<file path="src/rtl/cpu_pkg.sv">
// cpu_pkg: opcodes, ALU function codes, bus selects and sequencer states shared by the accumulator CPU
package cpu_pkg;
  localparam logic [3:0] OP_NOP  = 4'h0;
  localparam logic [3:0] OP_LDAC = 4'h1;
  localparam logic [3:0] OP_STAC = 4'h2;
  localparam logic [3:0] OP_CLAC = 4'h3;
  localparam logic [3:0] OP_INAC = 4'h4;
  localparam logic [3:0] OP_ADD  = 4'h5;
  localparam logic [3:0] OP_SUB  = 4'h6;
  localparam logic [3:0] OP_AND  = 4'h7;
  localparam logic [3:0] OP_OR   = 4'h8;
  localparam logic [3:0] OP_XOR  = 4'h9;
  localparam logic [3:0] OP_NOT  = 4'hA;
  localparam logic [3:0] OP_JUMP = 4'hB;
  localparam logic [3:0] OP_JMPZ = 4'hC;
  localparam logic [3:0] OP_JPNZ = 4'hD;
  localparam logic [3:0] OP_RSV  = 4'hE;
  localparam logic [3:0] OP_HALT = 4'hF;
  localparam logic [3:0] ALUS_CLAC = 4'b0000;
  localparam logic [3:0] ALUS_ADD  = 4'b0001;
  localparam logic [3:0] ALUS_SUB  = 4'b0010;
  localparam logic [3:0] ALUS_INAC = 4'b0011;
  localparam logic [3:0] ALUS_AND  = 4'b0100;
  localparam logic [3:0] ALUS_OR   = 4'b0101;
  localparam logic [3:0] ALUS_NOT  = 4'b0110;
  localparam logic [3:0] ALUS_XOR  = 4'b0111;
  localparam logic [3:0] ALUS_LDAC = 4'b1000;
  localparam logic [1:0] BUS_NONE = 2'b00;
  localparam logic [1:0] BUS_PC   = 2'b01;
  localparam logic [1:0] BUS_DR   = 2'b10;
  localparam logic [1:0] BUS_AC   = 2'b11;
  typedef enum logic [3:0] {
    S_IDLE, S_F1, S_F2, S_F3, S_DEC, S_A1, S_A2, S_A3, S_O1, S_EX, S_W1, S_J1, S_HLT
  } state_t;
  function automatic logic [3:0] alus_of(input logic [3:0] op);
    return op == OP_LDAC ? ALUS_LDAC :
           op == OP_ADD  ? ALUS_ADD  :
           op == OP_SUB  ? ALUS_SUB  :
           op == OP_INAC ? ALUS_INAC :
           op == OP_AND  ? ALUS_AND  :
           op == OP_OR   ? ALUS_OR   :
           op == OP_NOT  ? ALUS_NOT  :
           op == OP_XOR  ? ALUS_XOR  : ALUS_CLAC;
  endfunction
endpackage

</file>
<file path="src/rtl/ctrl_wait_timer.sv">
// ctrl_wait_timer: counts consecutive not-ready wait cycles and flags the one that hits TIMEOUT
module ctrl_wait_timer #(
  parameter int TIMEOUT = 16
) (
  input  logic clk,
  input  logic rst,
  input  logic en,
  input  logic ready,
  output logic expired
);
  localparam int CW = TIMEOUT > 1 ? $clog2(TIMEOUT) : 1;
  logic [CW-1:0] cnt;
  always_ff @(posedge clk or posedge rst)
    if (rst) cnt <= '0;
    else cnt <= (TIMEOUT != 0 && en && !ready) ? cnt + CW'(1) : '0;
  assign expired = TIMEOUT != 0 && en && !ready && cnt == CW'(TIMEOUT - 1);
endmodule

</file>
<file path="src/rtl/ctrl_unit.sv">
// ctrl_unit: hardwired fetch/decode/execute sequencer for the 8-bit accumulator CPU
module ctrl_unit import cpu_pkg::*; #(
  parameter int OP_W    = 4,
  parameter int ALUS_W  = 4,
  parameter int TIMEOUT = 16
) (
  input  logic              clk,
  input  logic              rst,
  input  logic [OP_W-1:0]   ir_op,
  input  logic              z,
  input  logic              mem_ready,
  output logic [ALUS_W-1:0] alus,
  output logic [1:0]        bus_sel,
  output logic              ar_ld,
  output logic              pc_ld,
  output logic              pc_inc,
  output logic              dr_ld,
  output logic              ir_ld,
  output logic              ac_ld,
  output logic              mem_rd,
  output logic              mem_wr,
  output logic              halted,
  output logic              err
);
  state_t st, nxt;
  logic [3:0] op;
  logic wait_st, expired, reg_op, taken;
  assign op = 4'(ir_op);
  assign reg_op = op inside {OP_CLAC, OP_INAC, OP_NOT};
  assign taken = op == OP_JUMP || (op == OP_JMPZ && z) || (op == OP_JPNZ && !z);
  assign wait_st = st inside {S_F2, S_A2, S_O1, S_W1};
  ctrl_wait_timer #(.TIMEOUT(TIMEOUT)) u_timer (
    .clk(clk), .rst(rst), .en(wait_st), .ready(mem_ready), .expired(expired)
  );
  always_ff @(posedge clk or posedge rst)
    if (rst) begin
      st  <= S_IDLE;
      err <= 1'b0;
    end else begin
      st <= nxt;
      if (expired) err <= 1'b1;
    end
  always_comb begin
    nxt = st;
    alus = '0;
    bus_sel = BUS_NONE;
    ar_ld = 1'b0;
    pc_ld = 1'b0;
    pc_inc = 1'b0;
    dr_ld = 1'b0;
    ir_ld = 1'b0;
    ac_ld = 1'b0;
    mem_rd = 1'b0;
    mem_wr = 1'b0;
    halted = st == S_HLT;
    case (st)
      S_IDLE: nxt = S_F1;
      S_F1: begin
        bus_sel = BUS_PC;
        ar_ld = 1'b1;
        nxt = S_F2;
      end
      S_F2: begin
        mem_rd = 1'b1;
        dr_ld = mem_ready;
        pc_inc = mem_ready;
        nxt = expired ? S_HLT : mem_ready ? S_F3 : S_F2;
      end
      S_F3: begin
        bus_sel = BUS_DR;
        ir_ld = 1'b1;
        nxt = S_DEC;
      end
      S_DEC: nxt = op inside {OP_NOP, OP_RSV} ? S_F1 : op == OP_HALT ? S_HLT : reg_op ? S_EX : S_A1;
      S_A1: begin
        bus_sel = BUS_PC;
        ar_ld = 1'b1;
        nxt = S_A2;
      end
      // z is only looked at in the cycle that completes the address read
      S_A2: begin
        mem_rd = 1'b1;
        dr_ld = mem_ready;
        pc_inc = mem_ready;
        nxt = expired ? S_HLT : !mem_ready ? S_A2 : taken ? S_J1 :
              op inside {OP_JMPZ, OP_JPNZ} ? S_F1 : S_A3;
      end
      S_A3: begin
        bus_sel = BUS_DR;
        ar_ld = 1'b1;
        nxt = op == OP_STAC ? S_W1 : S_O1;
      end
      S_O1: begin
        mem_rd = 1'b1;
        dr_ld = mem_ready;
        nxt = expired ? S_HLT : mem_ready ? S_EX : S_O1;
      end
      S_EX: begin
        bus_sel = reg_op ? BUS_NONE : BUS_DR;
        ac_ld = 1'b1;
        alus = ALUS_W'(alus_of(op));
        nxt = S_F1;
      end
      S_W1: begin
        bus_sel = BUS_AC;
        mem_wr = 1'b1;
        nxt = expired ? S_HLT : mem_ready ? S_F1 : S_W1;
      end
      S_J1: begin
        bus_sel = BUS_DR;
        pc_ld = 1'b1;
        nxt = S_F1;
      end
      S_HLT: nxt = S_HLT;
      default: nxt = S_IDLE;
    endcase
  end
endmodule

</file>
<file path="config.mk">
export PLATFORM = ihp-sg13g2
export DESIGN_NAME = ctrl_unit
export DESIGN_NICKNAME = d
export VERILOG_FILES = /design/src/rtl/cpu_pkg.sv /design/src/rtl/ctrl_wait_timer.sv /design/src/rtl/ctrl_unit.sv
export SDC_FILE = /design/constraint.sdc
export NUM_CORES = 1
export LEC_CHECK = 0
export ABC_CLOCK_PERIOD_IN_PS = 3000
export BUFFER_PORTS_ARGS = -buffer_cell sg13g2_buf_2
export CORE_AREA = 20 20 83 86
export CTS_CLUSTER_SIZE = 8
export DETAILED_ROUTE_END_ITERATION = 6
export DIE_AREA = 0 0 103 106
export PLACE_DENSITY = 0.71
export SYNTH_ARGS = -nofsm -noshare
export SYNTH_HDL_FRONTEND = slang
export SYNTH_SLANG_ARGS = --single-unit
</file>
<file path="constraint.sdc">
create_clock -name clk -period 3 [get_ports clk]
set_clock_uncertainty 0.05 [all_clocks]
set_input_delay 0.75 -clock clk [delete_from_list [all_inputs] [get_ports clk]]
set_output_delay 0.75 -clock clk [all_outputs]
set_load 0.1 [all_outputs]
</file>
== Word level (Yosys, flattened, before mapping) ==
Cells that the tools add are included.

* Bits in registers: 9
* Input bits: 8
* Output and inout bits: 16
* Word-level logic and storage cells: 87

* Add/sub/neg operators: 1
* Equal/unequal tests: 28
* Mux-type cells: 35
* Reductions and logical operators: 20

{| class="wikitable"
|+ Operators by type and width
! operator !! number
|-
| $eq 4x4->1 const B || 14
|-
| $mux 4 || 12
|-
| $pmux 4 s11 || 1
|-
| $eq 4x3->1 const B || 8
|-
| $mux 3 || 9
|-
| $eq 4x2->1 const B || 4
|-
| $reduce_or 3->1 || 4
|-
| $mux 1 || 10
|-
| $eq 4x1->1 const B || 2
|-
| $logic_not 4->1 || 2
|-
| $pmux 2 s4 || 1
|-
| $add 4x1->4 const B || 1
|-
| $logic_and 1x1->1 || 4
|-
| $mux 2 || 2
|-
| $reduce_bool 2->1 || 2
|-
| $reduce_bool 4->1 || 1
|-
| $reduce_or 2->1 || 2
|-
| $reduce_bool 3->1 || 1
|-
| $logic_not 1->1 || 2
|-
| $logic_or 1x1->1 || 2
|}

== Longest topological paths before layout ==
Gate-level depths: netlist of run 1.

* Depth after elaboration: 10
* Mapped depth: 6
* Mapped depth without buffers: 5

== Modules after synthesis ==
A second synthesis of run 1 with hierarchy kept.

* Cells, all modules: 128
* Area total of the unflattened synthesis: 1551.2 µm²

{| class="wikitable"
|+ By module, submodules not included
! module !! instances !! cells each !! area each (µm²) !! sequential area each (µm²)
|-
| ctrl_unit || 1 || 111 || 1237.3 || 244.9
|-
| ctrl_wait_timer || 1 || 17 || 313.9 || 196.0
|}

== Worst setup path after synthesis of run 1 ==
Ideal clock, no wire load.

* Path kind: input -> output
* Start: in ir_op[2]
* End: out alus[0]
* Arrival: 1.862 ns
* Required time: 2.200 ns
* Setup slack: 0.338 ns
* Stages on the path: 3
* Buffers on the path: 0
* Cells stage by stage: nor2b_1 > nor2_1 > nor3_1

* Word-level cells in the longest chain between the ends: 10
* Elaborated cells between the ends (all ways): 17
* Classes of those cells: 8 x eq/ne; 9 x mux

{| class="wikitable"
|+ RTL lines
! element !! line !! RTL
|-
| start: declaration || ctrl_unit.sv:9 || <nowiki>input logic [OP_W-1:0] ir_op,</nowiki>
|-
| $eq 4x4->1 || cpu_pkg.sv:43 || <nowiki>op == OP_XOR ? ALUS_XOR : ALUS_CLAC;</nowiki>
|-
| $mux 3 || cpu_pkg.sv:43 ||
|-
| $mux 3 || cpu_pkg.sv:42 || <nowiki>op == OP_NOT ? ALUS_NOT :</nowiki>
|-
| $mux 3 || cpu_pkg.sv:41 || <nowiki>op == OP_OR ? ALUS_OR :</nowiki>
|-
| $mux 3 || cpu_pkg.sv:40 || <nowiki>op == OP_AND ? ALUS_AND :</nowiki>
|-
| $mux 3 || cpu_pkg.sv:39 || <nowiki>op == OP_INAC ? ALUS_INAC :</nowiki>
|-
| $mux 3 || cpu_pkg.sv:38 || <nowiki>op == OP_SUB ? ALUS_SUB :</nowiki>
|-
| $mux 3 || cpu_pkg.sv:37 || <nowiki>op == OP_ADD ? ALUS_ADD :</nowiki>
|-
| $mux 4 * || cpu_pkg.sv:36 || <nowiki>return op == OP_LDAC ? ALUS_LDAC :</nowiki>
|-
| $mux 4 * || ctrl_unit.sv:56 || <nowiki>case (st)</nowiki>
|-
| end: declaration || ctrl_unit.sv:12 || <nowiki>output logic [ALUS_W-1:0] alus,</nowiki>
|}

Every way passes the cells marked *; elsewhere a longest branch is shown, timed or not.

== Worst setup path after layout of run 1 ==
* Start: in ir_op[1]
* End: out alus[2]

Same word-level chain as after synthesis.

==> results of run 1 <==
[final timing paths]
| check | from | to | slack [ns] | depth (start not counted) |
|---|---|---|---|---|
| setup / recovery | ir_op[1] | alus[2] | 0.60 | 7 |
| hold / removal | u_timer.cnt[0]$_DFF_PP0_ | u_timer.cnt[0]$_DFF_PP0_ | 0.27 | 1 |
| setup reg to reg | st[3]$_DFF_PP0_ | st[2]$_DFF_PP0_ | 1.84 | 6 |
| hold reg to reg | u_timer.cnt[0]$_DFF_PP0_ | u_timer.cnt[0]$_DFF_PP0_ | 0.27 | 1 |
| max in group asynchronous | rst | u_timer.cnt[1]$_DFF_PP0_ | 1.86 | 3 |
| min in group asynchronous | rst | err$_DFFE_PP0P_ | 0.74 | 2 |
[layer usage]
| metal | vias up | part of all wire [%] |
|---|---|---|
| Metal5 | - | 0 |
| Metal4 | 0 | 1.4 |
| Metal3 | 10 | 41 |
| Metal2 | 387 | 57 |
| Metal1 | 468 | - |
[cells by family after synthesis]
group                  Yosys count  synth area share, %
AND/OR/NAND/NOR                 70                41.66
AO/OA/AOI/OAI                   21                13.84
flip-flops                       9                28.76
buffers and inverters           14                11.01
XOR/XNOR                         5                4.734
[critical path: stages]
cell and delay (ns):
buf_2 0.06, buf_1 0.14, inv_1 0.13, nor2_1 0.13
nand2_1 0.07, a21oi_1 0.08, buf_2 0.23
[power breakdown]
group	switching, mW	internal (mW)
logic	0.333	0.120
clock network	0.0254	0.0208
registers	0.0254	0.208
total	0.384	0.349
[cells in the mapped netlist]
cell type and n:
xor2_1 2, nor2b_2 2, nand2b_1 5, nand3_1 7
a22oi_1 2, nor3_1 8, xnor2_1 3, a21o_1 2
or2_1 3, nor4_1 1, nand3b_1 1, inv_2 2
or2_2 1, a221oi_1 2, and3_1 3, buf_2 2
and4_1 1, o21ai_1 10, nor2b_1 5, nand4_1 4
dfrbpq_1 9, and2_1 6, buf_8 4, nand2_1 11
nor2_2 2, a21oi_1 5, inv_1 5, nor2_1 10
buf_4 1
[stage by stage]
step                      area (sq um)  total power [mW]  worst slack [ns]  util, %
final                             1706            0.7324            0.6048    45.19
after CTS                         1706            0.7373            0.6126    45.19
after global placement            1673            0.6846            0.6624    44.33
after detailed placement          1673            0.6914            0.6156    44.33
after global routing              1706            0.7796            0.5360    45.19
after floorplan                   1533            0.6326            0.3385        -
[registers in the layout, summed over array words and instances, names as in the netlist]
name	cells
st	4
u_timer.cnt	4
err	1
[layout make-up]
class	count	share of cell area (%)
Sequential cell	9	25.85
Timing Repair Buffer	31	15.64
Clock buffer	3	1.596
Inverter	7	2.447
Multi-Input combinational cell	96	54.15
Clock inverter	1	0.3191
[layout by cell type, fill, tap and decap left out, types with 2 or more instances in the layout]
| cell | count |
|---|---|
| nor2_1 | 10 |
| a21oi_1 | 5 |
| xnor2_1 | 3 |
| or2_1 | 3 |
| buf_2 | 26 |
| nand3_1 | 7 |
| nor2_2 | 2 |
| a22oi_1 | 2 |
| a21o_1 | 2 |
| nand2_1 | 11 |
| o21ai_1 | 10 |
| inv_1 | 6 |
| nand2b_1 | 5 |
| nand4_1 | 4 |
| and2_1 | 6 |
| nor3_1 | 8 |
| nor2b_1 | 5 |
| buf_1 | 8 |
| and3_1 | 3 |
| nor2b_2 | 2 |
| inv_2 | 2 |
| dfrbpq_1 | 9 |
| a221oi_1 | 2 |
| xor2_1 | 2 |
==> flow_metrics.tcl, run 1 <==
set metrics [dict create \
    status "finished clean" \
    syn_nets 127 \
    grt_start_max_net_pins 9 \
    ys_seq_area_share_pct 28.76 \
    maxCapViolations 0 \
    clockRootBuffer "buf_2" \
    rows 16 \
    fillers 260 \
    layout-drive-gt1-share_pct 22.45 \
    arrival_ns 1.60 \
    post_cts.repair.setup_buffers 0 \
    diodes 0 \
    place_inst 143 \
    drt_iter0_markers 27 \
    wl_metal2_um 1736 \
    numCtsBuffers 3 \
    die_x_um 103 \
    via_per_inst 5.884 \
    final_nets 156 \
    grt-busiest-layer "Metal2" \
    finalSetupViolCount 0 \
    num_vias 865 \
    syn_to_final_growth_pct 11.24 \
    critPathLaunchType "input port" \
    finalHoldViolCount 0 \
    fin_cells 147 \
    synth_cells 119 \
    multi_input_area_sq_um 923.5 \
    grt_use_metal2_pct 11.36 \
    grt_overflow_total 0 \
    maxSlewHeadroom_pct 89.82 \
    drv_fanout 0 \
    track_usage_pct 4.133 \
    cts_max_level 1 \
    timing.fmax_mhz 417.5 \
    wl_metal3_um 1251 \
    synth.top_cell.area_share_pct 28.76 \
    firstDrtPassIters 4 \
    core_area_sq_mm 0.003774 \
    min_period_ns 2.395 \
    cts_tree "built" \
    antenna_left 0 \
    power_density_mw_per_mm2 429.4 \
    synth_area_leaders "dfrbpq_1, buf_8, o21ai_1" \
    use_metal3_pct 5.991 \
    io_pins 24 \
    slew_viol_final 0 \
    grtUsagemetal4_pct 0 \
    required_ns 2.20 \
    synth_cell_types 29 \
    gp_congestion 0.4735 \
    grt_pass1_vias 903 \
    synth.largest_area_cell "dfrbpq_1" \
    worstMarginPinSlew_ns 0.2553 \
    hold_buffers 0 \
    critPathCaptureType "primary output" \
    portBuffers 23 \
    path_clk_slew_ns 0.05 \
    die_area_sq_mm 0.01092 \
    dp_hpwl_um 2516 \
    wl_per_cell_um 20.62 \
    peakVddDrop_v 0.003332 \
    antenna_found_initial 0 \
    avgSynthCellArea_sq_um 12.88 \
    path_class "in -> out" \
    n_tap_cell 0 \
    cellLeakagePower_nw 132.3 \
    clkLatencyLatePin_ns 0.16 \
    yosys_warnings 1 \
    finalSetupTns_ns 0 \
    rsz0062_at_grt "no" \
    drc 0 \
    netlist_area_sq_mm 0.001533 \
    die_y_um 106 \
    cts.repair.resized 0 \
    wl_metal4_um 43 \
    fin_crit_sh_pct 79.84 \
    hold_ws_ns 0.2702 \
    routed_wl_um 3031 \
    path_max_fanout 8 \
    clockBufferDepth 2 \
    hp-class "reg -> reg" \
    grt_pass1_wl_um 5148 \
    ff_latch_area_sq_um 440.9 \
    cts.sinks 9 \
    synth_seq_cells 9 \
    start_util_pct 40.62 \
]
Note: power is estimated with default switching activity, not from simulation.
==> run 2: changes to the inputs <==
--- a/config.mk
+++ b/config.mk
@@ -5,13 +5,13 @@
 export SDC_FILE = /design/constraint.sdc
 export NUM_CORES = 1
 export LEC_CHECK = 0
-export ABC_CLOCK_PERIOD_IN_PS = 3000
+export ABC_CLOCK_PERIOD_IN_PS = 2200
 export BUFFER_PORTS_ARGS = -buffer_cell sg13g2_buf_2
 export CORE_AREA = 20 20 83 86
 export CTS_CLUSTER_SIZE = 8
 export DETAILED_ROUTE_END_ITERATION = 6
 export DIE_AREA = 0 0 103 106
-export PLACE_DENSITY = 0.71
+export PLACE_DENSITY = 0.73
 export SYNTH_ARGS = -nofsm -noshare
 export SYNTH_HDL_FRONTEND = slang
 export SYNTH_SLANG_ARGS = --single-unit
==> constraint.sdc (replaced) <==
create_clock -name clk -period 2.2 [get_ports clk]
set_clock_uncertainty 0.05 [all_clocks]
set_input_delay 0.55 -clock clk [delete_from_list [all_inputs] [get_ports clk]]
set_output_delay 0.55 -clock clk [all_outputs]
set_load 0.1 [all_outputs]
==> flow_metrics.tcl, run 2 (synthesized netlist as in run 1, its figures left out) <==
set metrics [dict create \
    hold_buffers 0 \
    syn_to_final_growth_pct 11.72 \
    start_util_pct 40.62 \
    track_usage_pct 4.133 \
    fin_cells 147 \
    io_pins 24 \
    worstMarginPinSlew_ns 0.2280 \
    core_area_sq_mm 0.003774 \
    path_clk_slew_ns 0.05 \
    finalSetupViolCount 0 \
    cp_cell_sequence "buf_2 -> nor2b_2 -> a21oi_1 -> o21ai_1 -> nor2b_1 -> buf_2" \
    via_per_inst 5.810 \
    die_x_um 103 \
    critPathLaunchType "input port" \
    firstDrtPassIters 4 \
    min-delay-start "err$_DFFE_PP0P_" \
    crit_slowest_cell "buf_2" \
    clkLatencyLatePin_ns 0.15 \
    clockBufferDepth 2 \
    wl_per_cell_um 21.41 \
    cpMostUsedCell "buf_2" \
    hold_ws_ns 0.2661 \
    min_path_cells 1 \
    portBuffers 23 \
    dp_hpwl_um 2650 \
    mostFrequentLayoutCells "buf_2, nand2_1, o21ai_1, nor2_1, dfrbpq_1" \
    final_common_cell "buf_2" \
    r2r-end "st[2]$_DFF_PP0_" \
    fin_ws_ns 0.2448 \
    drc 0 \
    preCtsSetupSlack_ns 0.2526 \
    min_period_ns 1.955 \
    die_y_um 106 \
    path_class "in -> out" \
    switchingPower_mw 0.5232 \
    finalHoldViolCount 0 \
    rows 16 \
    die_area_sq_mm 0.01092 \
    cts_tree "built" \
    postPlaceCellArea_sq_mm 0.001680 \
    gp_congestion 0.4915 \
    cpPeakStageDelay_ns 0.23 \
    grt_start_max_net_pins 9 \
    reg2reg_depth 6 \
    grt_pass1_vias 868 \
    maxCapViolations 0 \
    r2r_slack_ns 1.04 \
    cellLeakagePower_nw 130.8 \
    cts.sinks 9 \
    num_vias 854 \
    slew_viol_final 0 \
    seqPwrFrac_pct 32.1 \
    arrival_ns 1.36 \
    hp-class "reg -> reg" \
    fin_crit_sh_pct 88.87 \
    final_nets 156 \
    peakVddDrop_v 0.007894 \
    post_cts.repair.setup_buffers 0 \
    rsz0062_at_grt "no" \
    combPwrFrac_pct 61.8 \
    status "finished clean" \
    path_max_fanout 8 \
    required_ns 1.60 \
    clockRootBuffer "buf_2" \
    routed_wl_um 3147 \
    cts_max_level 1 \
    n_tap_cell 0 \
    numCtsBuffers 3 \
    finalCoreUtilization_pct 45.38 \
    top_regs "st (4), u_timer.cnt (4), err (1)" \
    antenna_left 0 \
    drt_iter0_markers 57 \
    grt_pass1_wl_um 5112 \
    antenna_found_initial 0 \
    totalPowerFinal_mw 0.9988 \
    maxSlewHeadroom_pct 90.91 \
    grt_overflow_total 0 \
    timing.rr.start "st[1]$_DFF_PP0_" \
    p_int_mw 0.4755 \
    finalSetupTns_ns 0 \
    power_density_mw_per_mm2 583.2 \
    hold_end "err$_DFFE_PP0P_" \
    p_sw_share_pct 52.38 \
    layout-drive-gt1-share_pct 23.13 \
    clkPwrFrac_pct 6.0 \
    timing.fmax_mhz 511.4 \
    drv_fanout 0 \
    place_inst 143 \
    final_area_sq_mm 0.001713 \
    diodes 0 \
    critPathCaptureType "primary output" \
    cts.repair.resized 0 \
]
## run 2: changes by cell type in the layout (fill, tap and decap cells not counted)
| cell | delta |
|---|---|
| nor3_2 | +1 |
| nor3_1 | -1 |
## run 2: how the worst max path moves through the flow
stage,startpoint,to,slack [ns],depth (start not counted)
final,ir_op[3],alus[1],0.24,6
after global placement,ir_op[3],alus[1],0.32,6
after global routing,ir_op[3],alus[1],0.19,6
after detailed placement,ir_op[3],alus[1],0.25,6
after CTS,ir_op[3],alus[1],0.25,6
after floorplan,st[3]$_DFF_PP0_,dr_ld,0.04,4
## run 2: routing by layer
layer | routed length, um | vias up | GRT usage (%)
Metal5 | 0 | - | 0
Metal4 | 59 | 0 | 0
Metal3 | 1280 | 20 | 5.826
Metal2 | 1808 | 364 | 11.59
Metal1 | - | 470 | -
## run 2: power by group through the flow
stage | registers, mW | logic (mW) | clock network [mW]
after floorplan | 0.304 | 0.559 | 0
after global placement | 0.322 | 0.610 | 0
after detailed placement | 0.323 | 0.618 | 0
after CTS | 0.320 | 0.620 | 0.0634
after global routing | 0.326 | 0.657 | 0.0700
final | 0.321 | 0.618 | 0.0602
## run 2: cell type report
class	instances	area, sq um
inverters	7	41.73
multi-input cells	96	930.8
fillers	259	2061
flip-flops and latches	9	440.9
repair buffers	31	266.7
clock buffers	3	27.22
clock inverters	1	5.443
## run 2: worst max-delay path: cells and delay by family
| family | cells | cell delay (ns) |
|---|---|---|
| AO/OA/AOI/OAI | 2 | 0.17 |
| buffers and inverters | 2 | 0.33 |
| AND/OR/NAND/NOR | 2 | 0.29 |
==> run 3: changes to the inputs <==
--- a/config.mk
+++ b/config.mk
@@ -12,6 +12,7 @@
 export DETAILED_ROUTE_END_ITERATION = 6
 export DIE_AREA = 0 0 103 106
 export PLACE_DENSITY = 0.73
+export REMOVE_ABC_BUFFERS = 1
 export SYNTH_ARGS = -nofsm -noshare
 export SYNTH_HDL_FRONTEND = slang
 export SYNTH_SLANG_ARGS = --single-unit
==> flow_metrics.tcl, run 3 (synthesized netlist as in run 1, its figures left out) <==
set metrics [dict create \
    path_clk_slew_ns 0.05 \
    clockBufferDepth 2 \
    timing.fmax_mhz 519.1 \
    hold_buffers 0 \
    dp_hpwl_um 2739 \
    hold_ws_ns 0.2726 \
    rsz0062_at_grt "no" \
    start_util_pct 40.62 \
    postPlaceCellArea_sq_mm 0.001673 \
    cts_max_level 1 \
    slew_viol_final 0 \
    die_x_um 103 \
    top_regs "st (4), u_timer.cnt (4), err (1)" \
    finalSetupTns_ns 0 \
    finalCoreUtilization_pct 45.19 \
    cellLeakagePower_nw 132.7 \
    antenna_left 0 \
    portBuffers 23 \
    crit_slowest_cell "buf_2" \
    grt_pass1_wl_um 5414 \
    maxCapViolations 0 \
    power_density_mw_per_mm2 587.1 \
    die_y_um 106 \
    grt_start_max_net_pins 9 \
    rows 16 \
    finalSetupViolCount 0 \
    wl_metal4_um 75 \
    min_period_ns 1.926 \
    wl_metal3_um 1582 \
    fin_crit_sh_pct 87.57 \
    drt_iter0_markers 70 \
    status "finished clean" \
    cp_cell_sequence "buf_2 -> nor2b_2 -> a21oi_1 -> o21ai_1 -> nor2b_1 -> buf_2" \
    path_class "in -> out" \
    grt_pass1_vias 923 \
    grt_overflow_total 0 \
    arrival_ns 1.33 \
    ff_latch_area_sq_um 440.9 \
    cpPeakStageDelay_ns 0.22 \
    mostFrequentLayoutCells "buf_2, nand2_1, o21ai_1, nor2_1, dfrbpq_1" \
    critPathCaptureType "primary output" \
    worstMarginPinSlew_ns 0.2346 \
    n_tap_cell 0 \
    maxSlewHeadroom_pct 90.64 \
    clockRootBuffer "buf_2" \
    final_nets 156 \
    critPathLaunchType "input port" \
    final_common_cell "buf_2" \
    fillers 259 \
    die_area_sq_mm 0.01092 \
    final_area_sq_mm 0.001706 \
    routed_wl_um 3270 \
    post_cts.repair.setup_buffers 0 \
    gp_congestion 0.5580 \
    via_per_inst 6.293 \
    wl_metal2_um 1611 \
    core_area_sq_mm 0.003774 \
    io_pins 24 \
    layout-drive-gt1-share_pct 22.45 \
    finalHoldViolCount 0 \
    cts.sinks 9 \
    wl_per_cell_um 22.24 \
    numCtsBuffers 3 \
    required_ns 1.60 \
    totalPowerFinal_mw 1.001 \
    cpMostUsedCell "buf_2" \
    cts.repair.resized 0 \
    clkLatencyLatePin_ns 0.16 \
    antenna_found_initial 0 \
    diodes 0 \
    drv_fanout 0 \
    drc 0 \
    peakVddDrop_v 0.004942 \
    num_vias 925 \
    hp-class "reg -> reg" \
    path_max_fanout 8 \
    multi_input_area_sq_um 923.5 \
    firstDrtPassIters 4 \
    syn_to_final_growth_pct 11.24 \
    track_usage_pct 4.316 \
    cts_tree "built" \
]
-- run 3: changes by cell type in the layout (fill, tap and decap cells not counted) --
cell    previous run  this run
nor3_2             1         0
nor3_1             7         8
-- run 3: metrics by stage --
stage,worst slack [ns],std cells
2_1_floorplan,-0.06153,112
3_3_place_gp,0.3152,143
3_5_place_dp,0.2860,143
4_1_cts,0.2835,147
5_1_grt,0.1984,147
6_report,0.2735,147
-- run 3: layout make-up --
| class | count | share of cell area (%) |
|---|---|---|
| Clock inverter | 1 | 0.3191 |
| Timing Repair Buffer | 31 | 15.64 |
| Clock buffer | 3 | 1.596 |
| Inverter | 7 | 2.447 |
| Sequential cell | 9 | 25.85 |
| Multi-Input combinational cell | 96 | 54.15 |
-- run 3: worst max-delay path, delay by kind of cell --
family | cells | cell delay (ns)
compound gates | 2 | 0.18
buf+inv | 2 | 0.32
simple gates | 2 | 0.27
-- run 3: report_power, final --
part | switching [mW] | total (mW) | internal (mW)
sequential | 0.0350 | 0.319 | 0.284
combinational | 0.457 | 0.620 | 0.163
clock | 0.0343 | 0.0628 | 0.0284
-- run 3: metal layers --
| layer | share of wire (%) | track usage [%] | vias to the layer above |
|---|---|---|---|
| Metal5 | 0 | 0 | - |
| Metal4 | 2.3 | 0.09195 | 0 |
| Metal3 | 48 | 6.912 | 23 |
| Metal2 | 49 | 10.85 | 433 |
| Metal1 | - | - | 469 |
-- run 3: path summary, 6_finish.rpt --
kind	end	cells after the start	slack, ns	startpoint
setup reg to reg	st[2]$_DFF_PP0_	6	1.03	st[3]$_DFF_PP0_
max in group asynchronous	st[1]$_DFF_PP0_	3	1.25	rst
hold reg to reg	err$_DFFE_PP0P_	1	0.27	err$_DFFE_PP0P_
hold / removal	err$_DFFE_PP0P_	1	0.27	err$_DFFE_PP0P_
setup / recovery	alus[1]	6	0.27	ir_op[3]
min in group asynchronous	err$_DFFE_PP0P_	2	0.56	rst
